$ cat src/rtl/bcd_to_hex.sv
// ============================================================================
// Module   : bcd_to_hex
// Brief    : Sequential 4-digit packed-BCD to binary converter (reverse double-dabble)
// Revision : 1.0 - initial release
// ============================================================================
`default_nettype none

module bcd_to_hex #(
    parameter logic [1:0] IDLE     = 2'b00,
    parameter logic [1:0] SHIFTING = 2'b01,
    parameter logic [1:0] DONE     = 2'b10
) (
    input  logic        CLK,
    input  logic        RST,
    input  logic        INP_VALID,
    input  logic [15:0] INP_DEC_DATA,
    output logic [15:0] OUT_HEX_DATA,
    output logic        OUT_VALID,
    output logic        OUT_ERR,
    output logic        BUSY
);

    localparam logic [4:0] c_NUM_SHIFTS = 5'd16;

    logic [1:0]  r_state;
    logic [4:0]  r_count;
    logic [31:0] r_work;
    logic        r_err;
    logic [15:0] r_out_hex;
    logic        r_out_valid;
    logic        r_out_err;

    logic [31:0] w_shift;
    logic [31:0] w_next;
    logic [3:0]  w_digit_bad;
    logic        w_in_err;

    assign w_shift       = {1'b0, r_work[31:1]};
    assign w_next[15:0]  = w_shift[15:0];

    // Each BCD nibble that received a carried-in 8 is corrected back by 3 (mod 16).
    generate
        for (genvar gi = 0; gi < 4; gi++) begin : g_nib
            logic [3:0] w_nib;
            assign w_nib = w_shift[16 + 4*gi +: 4];
            assign w_next[16 + 4*gi +: 4] = (w_nib >= 4'h8) ? (w_nib - 4'h3) : w_nib;
            assign w_digit_bad[gi] = (INP_DEC_DATA[4*gi +: 4] > 4'h9);
        end
    endgenerate

    assign w_in_err = |w_digit_bad;

    always_ff @(posedge CLK or negedge RST) begin
        if (!RST) begin
            r_state     <= IDLE;
            r_count     <= 5'd0;
            r_work      <= 32'h0;
            r_err       <= 1'b0;
            r_out_hex   <= 16'h0000;
            r_out_valid <= 1'b0;
            r_out_err   <= 1'b0;
        end else begin
            r_out_valid <= 1'b0;
            case (r_state)
                IDLE: begin
                    if (INP_VALID) begin
                        r_work  <= {INP_DEC_DATA, 16'h0000};
                        r_count <= c_NUM_SHIFTS;
                        r_err   <= w_in_err;
                        r_state <= SHIFTING;
                    end
                end
                SHIFTING: begin
                    if (INP_VALID) begin
                        r_work  <= {INP_DEC_DATA, 16'h0000};
                        r_count <= c_NUM_SHIFTS;
                        r_err   <= w_in_err;
                    end else begin
                        r_work  <= w_next;
                        r_count <= r_count - 5'd1;
                        if (r_count == 5'd1) begin
                            r_state <= DONE;
                        end
                    end
                end
                DONE: begin
                    r_out_hex   <= r_err ? 16'h0000 : r_work[15:0];
                    r_out_err   <= r_err;
                    r_out_valid <= 1'b1;
                    if (INP_VALID) begin
                        r_work  <= {INP_DEC_DATA, 16'h0000};
                        r_count <= c_NUM_SHIFTS;
                        r_err   <= w_in_err;
                        r_state <= SHIFTING;
                    end else begin
                        r_state <= IDLE;
                    end
                end
                default: begin
                    r_state <= IDLE;
                end
            endcase
        end
    end

    assign OUT_HEX_DATA = r_out_hex;
    assign OUT_VALID    = r_out_valid;
    assign OUT_ERR      = r_out_err;
    assign BUSY         = (r_state == SHIFTING) || (r_state == DONE);

endmodule

`default_nettype wire

$ cat config.mk
export PLATFORM = asap7
export DESIGN_NAME = bcd_to_hex
export DESIGN_NICKNAME = d
export VERILOG_FILES = /design/src/rtl/bcd_to_hex.sv
export SDC_FILE = /design/constraint.sdc
export NUM_CORES = 1
export LEC_CHECK = 0
export BUFFER_PORTS_ARGS = -buffer_cell BUFx2_ASAP7_75t_R
export CORE_AREA = 1 1 11.5 11.7
export CORNER = WC
export CTS_BUF_LIST = BUFx8_ASAP7_75t_R BUFx16f_ASAP7_75t_R
export DETAILED_ROUTE_END_ITERATION = 12
export DIE_AREA = 0 0 12.5 12.7
export PLACE_DENSITY = 0.56
export SYNTH_ARGS = -nofsm -noshare
export SYNTH_HDL_FRONTEND = slang
export SYNTH_SLANG_ARGS = --single-unit
$ cat constraint.sdc
# times in ps, capacitances in fF
create_clock -name CLK -period 535 [get_ports CLK]
set_input_delay 53.5 -clock CLK [delete_from_list [all_inputs] [get_ports CLK]]
set_output_delay 53.5 -clock CLK [all_outputs]
set_load 1 [all_outputs]
==> results of run 1 <==
[how the worst max path moves through the flow]
stage	from	endpoint	slack, ps	cells past startpoint
2_1_floorplan	r_state[1]$_DFFE_PN0P_	r_work[13]$_DFFE_PN0P_	162	7
3_3_place_gp	r_state[1]$_DFFE_PN0P_	r_work[0]$_DFFE_PN0P_	88	4
3_5_place_dp	r_state[1]$_DFFE_PN0P_	r_work[0]$_DFFE_PN0P_	75	4
4_1_cts	r_state[1]$_DFFE_PN0P_	r_work[0]$_DFFE_PN0P_	74	4
5_1_grt	r_state[1]$_DFFE_PN0P_	r_work[0]$_DFFE_PN0P_	53	4
6_report	r_state[1]$_DFFE_PN0P_	r_work[0]$_DFFE_PN0P_	73	4
[cells in the final DEF, fill, tap and decap left out, types with 3 or more instances in the layout]
master       netlist  routed
OR4x1              6       6
BUFx8              0      10
AOI21x1            3       3
OA211x2            5       5
INVx2              2       4
OA21x2            20      20
OAI21x1           18      18
AO22x1             3       3
BUFx2              8      40
AND3x1             3       3
OA222x2            3       3
OR3x1             22      22
AO32x1             6       6
OAI22x1           17      17
NAND2x1            5       5
INVx1             42      43
XOR2x2             4       4
DFFASRHQNx1       58      58
NOR2x1             7       7
TIEHIx1            1      58
AND2x2             5       5
AO21x1            18      18
[final cells by class]
| type | instances | area share, % |
|---|---|---|
| clock buffer | 10 | 3.47 |
| clock inverter | 6 | 0.780 |
| inverter | 45 | 4.04 |
| multi-input combinational | 151 | 32.5 |
| sequential | 58 | 43.5 |
| tap | 78 | 4.50 |
| tie | 58 | 5.02 |
| timing repair buffer | 42 | 6.12 |
[registers in the layout, indices dropped and copies added, names as in the netlist]
register      cells
r_count           5
r_work           32
r_err             1
r_state           2
OUT_VALID         1
OUT_ERR           1
OUT_HEX_DATA     16
[worst register-to-register path, stage delays in order (launching register included)]
cell         delay, ps
DFFASRHQNx1        130
NOR2x1              57
AOI21x1             92
BUFx2              123
OAI22x1             49
[layer usage]
| layer | up-vias | routed length [um] |
|---|---|---|
| M1 | 1077 | - |
| M2 | 1550 | 304 |
| M3 | 116 | 352 |
| M4 | 28 | 69 |
| M5 | 0 | 24 |
| M6 | 0 | 0 |
| M7 | - | 0 |
[metrics by stage]
stage	util [%]	hold WS [ps]	setup slack, ps	instances
after floorplan	-	25.3	162	331
after global placement	44.1	82.1	88.2	432
after detailed placement	44.1	82.3	74.5	432
after CTS	46.0	8.30	74.4	448
after global routing	46.0	7.29	53.4	448
final	46.0	10.8	73.0	448
[power by group]
| part | switching, W | total [W] | leakage, nW | internal (W) |
|---|---|---|---|---|
| logic | 0.0000508 | 0.000112 | 325 | 0.0000608 |
| clock network | 0.0000380 | 0.0000903 | 38.3 | 0.0000523 |
| registers | 0.0000211 | 0.000122 | 120 | 0.000101 |
| total | 0.000110 | 0.000324 | 483 | 0.000214 |
[cell families (layout without fill, tap and decap cells)]
logic type	count (synthesis)	count (layout)	synth area share (%)
AOI/OAI and AO/OA	95	95	26.0
buffers and inverters	64	103	9.41
DFF	58	58	51.8
and+or+nand+nor	52	52	11.2
xor gates and xnor gates	4	4	1.51
other	1	58	0.103
==> results.py, run 1 <==
metrics = {
    "run_status": {
        "status": "finished clean",
    },
    "power": {
        "power_w": 0.000324,
        "p_leak_nw": 483,
        "ir_worst_vdd_uv": 1860,
        "powerDensity_mw_per_mm2": 6430,
    },
    "clock_tree": {
        "cts.sinks": 58,
        "cts-hold-fix-buffers": 0,
        "cts_setup_buffers": 0,
        "cts_buffer_depth": 2,
        "clk_pin_slew_ps": 20,
        "htree_levels": 3,
        "cts_tree": "done",
        "cts.repair.resized": 0,
        "numCtsBuffers": 9,
        "worstSkewPairLatency_ps": 74,
        "cts_root_buffer": "BUFx8",
    },
    "die": {
        "die_area_sq_um": 159,
        "core_area_sq_um": 110,
        "start_util_pct": 38.7,
        "dieHeight_um": 12.7,
        "dieWidth_um": 12.5,
        "ioPinCount": 38,
        "fp-row-count": 39,
    },
    "routing": {
        "first_pass_iters": 3,
        "drc": 0,
        "via_per_inst": 6.19,
        "wl_um": 750,
        "first_iter_violations": 113,
        "drtAntennaViolNets": 0,
        "via_count": 2771,
        "avgRoutedWirePerCell_um": 1.67,
    },
    "sta": {
        "relSlewSlack_pct": 38.2,
        "hold_viol": 0,
        "fin_setup_tns_ps": 0,
        "skew_ps": 3.96,
        "tightest_slew_ps": 198,
        "fin_crit_sh_pct": 86.4,
        "finalCriticalPeriod_ps": 462,
        "setup_violations": 0,
        "rsz0062_at_grt": "false",
        "report.final.slew_viol_count": 0,
        "max_freq_mhz": 2160,
    },
    "synthesis": {
        "yosys-top-cells-area": "DFFASRHQNx1, OAI22x1, OAI21x1",
        "synth_top_area_share_pct": 51.8,
        "ys_ff_latch": 58,
        "yosysTopAreaCell": "DFFASRHQNx1",
        "yosysMostFrequentCell": "DFFASRHQNx1",
        "synth_warnings": 1,
        "synth_area_sq_um": 42.4,
        "ys_seq_area_share_pct": 51.8,
        "syn-mean-instance-area_sq_um": 0.155,
        "synthTopCellsByCount": "DFFASRHQNx1, INVx1, OR3x1",
        "async_reset_ff_share_pct": 100,
        "syn_inst": 274,
        "ys_types": 29,
        "synth-main-ff-cell": "DFFASRHQNx1",
    },
    "cells_and_area": {
        "nFillCells": 584,
        "area_growth_pct": 19.0,
        "drive_above_1_share_pct": 26.2,
        "regArea_sq_um": 22.0,
        "final_cell_area_sq_um": 50.5,
        "multi_input_area_sq_um": 16.4,
        "antenna_cells": 0,
        "nets": 384,
    },
    "worst_setup_path": {
        "cp_cell_sequence": "NOR2x1 -> AOI21x1 -> BUFx2 -> OAI22x1",
        "slowest_stage": "DFFASRHQNx1",
        "path_delay_family": "compound AO/OA/AOI/OAI gates",
        "reg2reg_from": "r_state[1]$_DFFE_PN0P_",
        "crit_path_start_kind": "flop",
        "reg2reg_depth": 4,
        "crit_path_max_fanout": 17,
        "slowest_delay_ps": 130,
        "critPathKind": "reg2reg",
        "crit_buf_inv": 1,
        "cp-end-kind": "flop",
        "r2r_end": "r_work[0]$_DFFE_PN0P_",
        "arrival_ps": 524,
        "reg2reg_slack_ps": 73,
        "worst_ep_required_time_ps": 597,
    },
    "place": {
        "portBuffers": 37,
        "placed_area_sq_um": 48.3,
        "place_congestion": 0.519,
        "post-dp-hpwl_um": 539,
    },
    "grt": {
        "globalRoutem3Util_pct": 11.4,
        "gr-total-overflow": 0,
        "grtUsagem2_pct": 14.2,
        "grt_busiest_layer": "M2",
        "m4_usage_pct": 3.13,
        "gr-usage-all-layers_pct": 6.31,
        "grt_pass1_wl_um": 1250,
        "first_global_vias": 2630,
        "grt_start_max_net_pins": 45,
    },
    "worst_hold_path": {
        "whs_path_depth": 3,
        "hp-start": "INP_DEC_DATA[15]",
        "min_path_type": "in2reg",
        "worstHoldEndpoint": "r_work[31]$_DFFE_PN0P_",
    },
    "job": {
        "cap_violations": 0,
    },
}
Power figures use the tool's default switching activity.
==> run 2: changes to the inputs <==
--- a/config.mk
+++ b/config.mk
@@ -5,13 +5,15 @@
 export SDC_FILE = /design/constraint.sdc
 export NUM_CORES = 1
 export LEC_CHECK = 0
-export BUFFER_PORTS_ARGS = -buffer_cell BUFx2_ASAP7_75t_R
+export BUFFER_PORTS_ARGS = -buffer_cell BUFx4_ASAP7_75t_R
 export CORE_AREA = 1 1 11.5 11.7
 export CORNER = WC
 export CTS_BUF_LIST = BUFx8_ASAP7_75t_R BUFx16f_ASAP7_75t_R
 export DETAILED_ROUTE_END_ITERATION = 12
 export DIE_AREA = 0 0 12.5 12.7
+export GPL_TIMING_DRIVEN = 0
 export PLACE_DENSITY = 0.56
+export SLEW_MARGIN = 20
 export SYNTH_ARGS = -nofsm -noshare
 export SYNTH_HDL_FRONTEND = slang
 export SYNTH_SLANG_ARGS = --single-unit
==> run 2 against run 1 <==
Net effect:
- global-route usage is 0.35 points higher
- clock power rose by 8.6%
- sequential share of layout area is 2.2 points lower
- critical endpoint is now r_work[26]$_DFFE_PN0P_
==> results.py, run 2 (synthesis results as in run 1) <==
metrics = {
    "worst_hold_path": {
        "hp-start": "INP_DEC_DATA[15]",
        "min_path_type": "in2reg",
    },
    "routing": {
        "first_iter_violations": 64,
        "via_count": 2852,
        "wl_m2_um": 311,
        "drtAntennaViolNets": 0,
        "avgRoutedWirePerCell_um": 1.72,
        "m3_length_um": 386,
        "highest-signal-layer": "M5",
        "dr_wl_m4_um": 71,
        "drc": 0,
        "first_pass_iters": 2,
        "wl_um": 789,
        "via_per_inst": 6.20,
    },
    "cells_and_area": {
        "area_growth_pct": 25.3,
        "final_cell_mix": "DFFASRHQNx1, TIEHIx1, INVx1",
        "antenna_cells": 0,
        "drive_above_1_share_pct": 28.5,
        "regMostFlops": "r_work",
        "finish.utilization_pct": 48.4,
        "nets": 397,
        "final_cell_area_sq_um": 53.2,
        "largest_reg_flops": 32,
    },
    "clock_tree": {
        "cts_buffer_depth": 2,
        "cts_setup_buffers": 0,
        "worstSkewPairLatency_ps": 74,
        "clk_pin_slew_ps": 20,
        "cts_root_buffer": "BUFx8",
        "numCtsBuffers": 9,
        "htree_levels": 3,
        "cts.sinks": 58,
        "cts.repair.resized": 0,
        "cts-hold-fix-buffers": 0,
        "cts_tree": "done",
    },
    "sta": {
        "report.final.slew_viol_count": 0,
        "setup_slack_ps": 127,
        "setup_violations": 0,
        "hold_viol": 0,
        "finalCriticalPeriod_ps": 408,
        "fin_crit_sh_pct": 76.3,
        "max_freq_mhz": 2450,
        "fin_setup_tns_ps": 0,
        "relSlewSlack_pct": 34.4,
        "skew_ps": 3.46,
        "rsz0062_at_grt": "false",
        "tightest_slew_ps": 210,
    },
    "worst_setup_path": {
        "critPathKind": "reg2reg",
        "path_delay_family": "buffers and inverters",
        "reg2reg_depth": 6,
        "crit_cells": 6,
        "cp-end-kind": "flop",
        "slowest_stage": "DFFASRHQNx1",
        "r2r_end": "r_work[26]$_DFFE_PN0P_",
        "crit_path_start_kind": "flop",
        "crit_end": "r_work[26]$_DFFE_PN0P_",
        "crit_buf_inv": 3,
        "worst_ep_required_time_ps": 579,
        "reg2reg_slack_ps": 127,
        "cp_cell_sequence": "BUFx12f -> NOR2x1 -> AO21x1 -> BUFx2 -> AO32x1 -> BUFx3",
        "reg2reg_from": "r_state[1]$_DFFE_PN0P_",
        "slowest_delay_ps": 103,
        "arrival_ps": 453,
        "crit_path_max_fanout": 10,
        "crit_start": "r_state[1]$_DFFE_PN0P_",
    },
    "die": {
        "core_area_sq_um": 110,
        "ioPinCount": 38,
        "dieHeight_um": 12.7,
        "start_util_pct": 38.7,
        "die_area_sq_um": 159,
        "dieWidth_um": 12.5,
        "fp-row-count": 39,
    },
    "power": {
        "ir_worst_vdd_uv": 1950,
        "power_w": 0.000344,
        "powerDensity_mw_per_mm2": 6460,
        "p_leak_nw": 572,
    },
    "place": {
        "post-dp-hpwl_um": 573,
        "placed_area_sq_um": 50.9,
        "place_congestion": 0.497,
        "dp_slack_ps": 130,
        "portBuffers": 36,
    },
    "grt": {
        "grt_start_max_net_pins": 59,
        "gr-usage-all-layers_pct": 6.65,
        "grt_pass1_wl_um": 1330,
        "first_global_vias": 2727,
        "gr-total-overflow": 0,
    },
    "run_status": {
        "status": "finished clean",
    },
    "job": {
        "cap_violations": 0,
    },
}
run 2: final cells by class:
| cell class | count | area, sq um |
|---|---|---|
| Clock inverter | 3 | 0.175 |
| Clock buffer | 12 | 2.10 |
| Inverter | 45 | 2.04 |
| Buffer | 19 | 1.95 |
| Fill cell | 623 | 56.6 |
| Sequential cell | 58 | 22.0 |
| Tap cell | 78 | 2.27 |
| Multi-Input combinational cell | 151 | 16.4 |
| Timing Repair Buffer | 36 | 3.67 |
| Tie cell | 58 | 2.54 |
run 2: per-layer routing:
metal  vias to the layer above  GRT usage [%]
M7                           -              0
M6                           0              0
M5                           0           2.24
M4                          25           2.74
M3                         116           13.0
M2                        1609           14.8
M1                        1102              -
run 2: through the flow:
step,std cells,hold slack [ps]
floorplan,331,25.3
global placement,445,81.6
detailed placement,445,82.4
CTS,460,20.6
global route,460,20.3
finish,460,21.5
run 2: power by group:
part	total [W]	switching, W	internal, W
clock	0.0000981	0.0000377	0.0000603
sequential	0.000121	0.0000203	0.000101
combinational	0.000124	0.0000539	0.0000697
total	0.000344	0.000112	0.000231
run 2: worst register-to-register path, stage by stage, from the launching register on:
cell	delay, ps
DFFASRHQNx1	103
BUFx12f	42
NOR2x1	34
AO21x1	57
BUFx2	66
AO32x1	52
BUFx3	27
run 2: how the worst min path moves through the flow:
| stage | endpoint | slack (ps) | cells after the start |
|---|---|---|---|
| 6_report | r_work[31]$_DFFE_PN0P_ | 21 | 3 |
| 5_1_grt | r_work[31]$_DFFE_PN0P_ | 20 | 3 |
| 4_1_cts | r_work[31]$_DFFE_PN0P_ | 21 | 3 |
| 3_5_place_dp | OUT_HEX_DATA[7]$_DFFE_PN0P_ | 82 | 1 |
| 3_3_place_gp | OUT_HEX_DATA[2]$_DFFE_PN0P_ | 82 | 1 |
| 2_1_floorplan | OUT_ERR$_DFFE_PN0P_ | 25 | 0 |
==> run 3: changes to the inputs <==
--- a/config.mk
+++ b/config.mk
@@ -5,12 +5,13 @@
 export SDC_FILE = /design/constraint.sdc
 export NUM_CORES = 1
 export LEC_CHECK = 0
+export ABC_AREA = 1
 export BUFFER_PORTS_ARGS = -buffer_cell BUFx4_ASAP7_75t_R
-export CORE_AREA = 1 1 11.5 11.7
+export CORE_AREA = 1 1 11.7 11.9
 export CORNER = WC
 export CTS_BUF_LIST = BUFx8_ASAP7_75t_R BUFx16f_ASAP7_75t_R
 export DETAILED_ROUTE_END_ITERATION = 12
-export DIE_AREA = 0 0 12.5 12.7
+export DIE_AREA = 0 0 12.7 12.9
 export GPL_TIMING_DRIVEN = 0
 export PLACE_DENSITY = 0.56
 export SLEW_MARGIN = 20
==> constraint.sdc (replaced) <==
# times in ps, capacitances in fF
create_clock -name CLK -period 400 [get_ports CLK]
set_input_delay 40 -clock CLK [delete_from_list [all_inputs] [get_ports CLK]]
set_output_delay 40 -clock CLK [all_outputs]
set_load 1 [all_outputs]
==> run 3 against run 2 <==
Net effect:
- synthesized cell count up 4.7%
- clock power up 26%
- hold slack worse by 20 ps
- utilization about the same
- first-iteration DRC count up 1.6%
- combinational power up 99%
- routed wire length up 0.13%
- design area up 4.7%
- via count down 2.1%
- global-route usage down 0.23 points
- critical path depth down 2
- critical path type is now reg2out
- largest cell class unchanged
- largest power group unchanged
==> results.py, run 3 <==
metrics = {
    "routing": {
        "first_iter_violations": 65,
        "drc": 0,
        "drtAntennaViolNets": 0,
        "wl_um": 790,
        "via_count": 2793,
        "via_per_inst": 5.81,
        "first_pass_iters": 2,
        "avgRoutedWirePerCell_um": 1.64,
    },
    "die": {
        "ioPinCount": 38,
        "fp-row-count": 40,
        "dieWidth_um": 12.7,
        "dieHeight_um": 12.9,
        "die_area_sq_um": 164,
        "core_area_sq_um": 115,
        "start_util_pct": 38.7,
    },
    "job": {
        "cap_violations": 0,
    },
    "worst_setup_path": {
        "arrival_ps": 342,
        "reg2reg_from": "r_state[0]$_DFFE_PN0P_",
        "critPathKind": "reg2out",
        "reg2reg_slack_ps": 20,
        "worst_ep_required_time_ps": 360,
        "crit_path_start_kind": "flop",
        "crit_path_max_fanout": 10,
        "cp-end-kind": "primary output",
        "crit_start": "r_state[0]$_DFFE_PN0P_",
    },
    "synthesis": {
        "synth_top_area_share_pct": 49.4,
        "async_reset_ff_share_pct": 100,
        "yosysMostFrequentCell": "DFFASRHQNx1",
        "ys_types": 27,
        "yosys-top-cells-area": "DFFASRHQNx1, OAI21x1, AO22x2",
        "synth_area_sq_um": 44.5,
        "synth_warnings": 1,
        "syn-mean-instance-area_sq_um": 0.155,
        "ys_seq_area_share_pct": 49.4,
        "ys_ff_latch": 58,
        "yosysTopAreaCell": "DFFASRHQNx1",
        "syn_inst": 287,
        "synth-main-ff-cell": "DFFASRHQNx1",
        "synthTopCellsByCount": "DFFASRHQNx1, INVx1, OAI21x1",
    },
    "place": {
        "place_inst": 460,
        "post-dp-hpwl_um": 565,
        "portBuffers": 36,
        "place_congestion": 0.514,
    },
    "worst_hold_path": {
        "hp-start": "INP_VALID",
        "min_path_type": "in2reg",
    },
    "cells_and_area": {
        "antenna_cells": 0,
        "nFillCells": 604,
        "drive_above_1_share_pct": 27.7,
        "largest_reg_flops": 32,
        "nets": 415,
        "regMostFlops": "r_work",
        "area_growth_pct": 25.2,
        "final_cell_mix": "DFFASRHQNx1, TIEHIx1, INVx1",
        "stdcell_count": 481,
    },
    "sta": {
        "rsz0062_at_grt": "false",
        "holdWs_ps": 1.77,
        "finalCriticalPeriod_ps": 382,
        "relSlewSlack_pct": 35.4,
        "tightest_slew_ps": 207,
        "hold_viol": 0,
        "max_freq_mhz": 2620,
        "setup_violations": 0,
        "fin_setup_tns_ps": 0,
        "report.final.slew_viol_count": 0,
        "skew_ps": 3.50,
        "fin_crit_sh_pct": 95.6,
    },
    "grt": {
        "grt_start_max_net_pins": 59,
        "gr-total-overflow": 0,
        "gr-usage-all-layers_pct": 6.42,
        "grt_pass1_wl_um": 1320,
        "first_global_vias": 2772,
    },
    "clock_tree": {
        "cts_tree": "done",
        "cts.sinks": 58,
        "worstSkewPairLatency_ps": 74,
        "numCtsBuffers": 9,
        "cts_root_buffer": "BUFx8",
        "htree_levels": 3,
        "cts_buffer_depth": 2,
        "clk_pin_slew_ps": 21,
    },
    "power": {
        "p_leak_nw": 553,
        "ir_worst_vdd_uv": 3380,
        "powerDensity_mw_per_mm2": 9640,
    },
    "run_status": {
        "status": "finished clean",
    },
}
-- run 3: cell count changes after synthesis, sizes merged, moves of 7 or more --
cell,previous run,this run
AO21,18,5
AOI21,3,19
AO22,3,34
OAI22,17,4
OA21,20,1
NAND2,5,25
NOR2,7,25
OAI21,18,25
OR3,22,1
INV,45,54
-- run 3: kinds of logic after synthesis --
family	count (synthesis)	share of synthesized area, %
other cells	1	0.0983
buf+inv	68	8.75
xor+xnor	9	3.24
simple gates	63	13.8
compound gates	88	24.6
flops	58	49.4
-- run 3: layer usage --
metal	up-vias	routed length [um]	global-route usage [%]	share of wire, %
M7	-	0	0	0
M6	0	0	0	0
M5	0	27	2.83	3.4
M4	29	45	1.73	5.7
M3	100	385	12.4	49
M2	1576	331	14.7	42
M1	1088	-	-	-
-- run 3: cell type report --
cell class / count / area (sq um) / share of cell area, %
Sequential cell: 58 / 22.0 / 39.5
Clock inverter: 6 / 0.394 / 0.707
Inverter: 54 / 2.42 / 4.35
Buffer: 14 / 1.47 / 2.64
Clock buffer: 10 / 1.75 / 3.14
Multi-Input combinational cell: 160 / 18.7 / 33.5
Timing Repair Buffer: 41 / 4.11 / 7.38
Tie cell: 58 / 2.54 / 4.56
Tap cell: 80 / 2.33 / 4.19
-- run 3: critical path, cell delays in order (launching register included) --
cell and delay [ps]:
DFFASRHQNx1 125, NAND2x2 31, BUFx2 50, NAND2x1 20
BUFx4 42
-- run 3: what timing repair did --
| action | 4_1_cts | 5_1_grt |
|---|---|---|
| pin swaps | 1 | 1 |
| setup buffers | 3 | 2 |
| cloned | 0 | 0 |
| setup endpoints to repair | 1 | 1 |
| resized for setup | 2 | 0 |
| hold buffers | 0 | 0 |
-- run 3: where the power goes --
group          switching (W)  internal [W]
combinational       0.000139      0.000108
sequential         0.0000236      0.000142
clock              0.0000537     0.0000700
-- run 3: through the flow --
stage | total power (W) | cell area [sq um] | worst slack [ps] | utilization (%)
2_1_floorplan | 0.000377 | 47.0 | 49.7 | -
3_3_place_gp | 0.000409 | 53.0 | 16.8 | 46.1
3_5_place_dp | 0.000411 | 53.0 | 14.2 | 46.1
4_1_cts | 0.000536 | 55.5 | 6.52 | 48.3
5_1_grt | 0.000560 | 55.7 | 4.24 | 48.5
6_report | 0.000537 | 55.7 | 17.6 | 48.5
-- run 3: path summary, 6_finish.rpt --
path / endpoint / cells after the start
min in group asynchronous: OUT_HEX_DATA[2]$_DFFE_PN0P_ / 1
worst max register to register: r_work[15]$_DFFE_PN0P_ / 6
worst min-delay path: r_work[30]$_DFFE_PN0P_ / 3
worst min register to register: r_work[30]$_DFFE_PN0P_ / 1
max in group asynchronous: r_work[26]$_DFFE_PN0P_ / 1
worst max-delay path: BUSY / 4
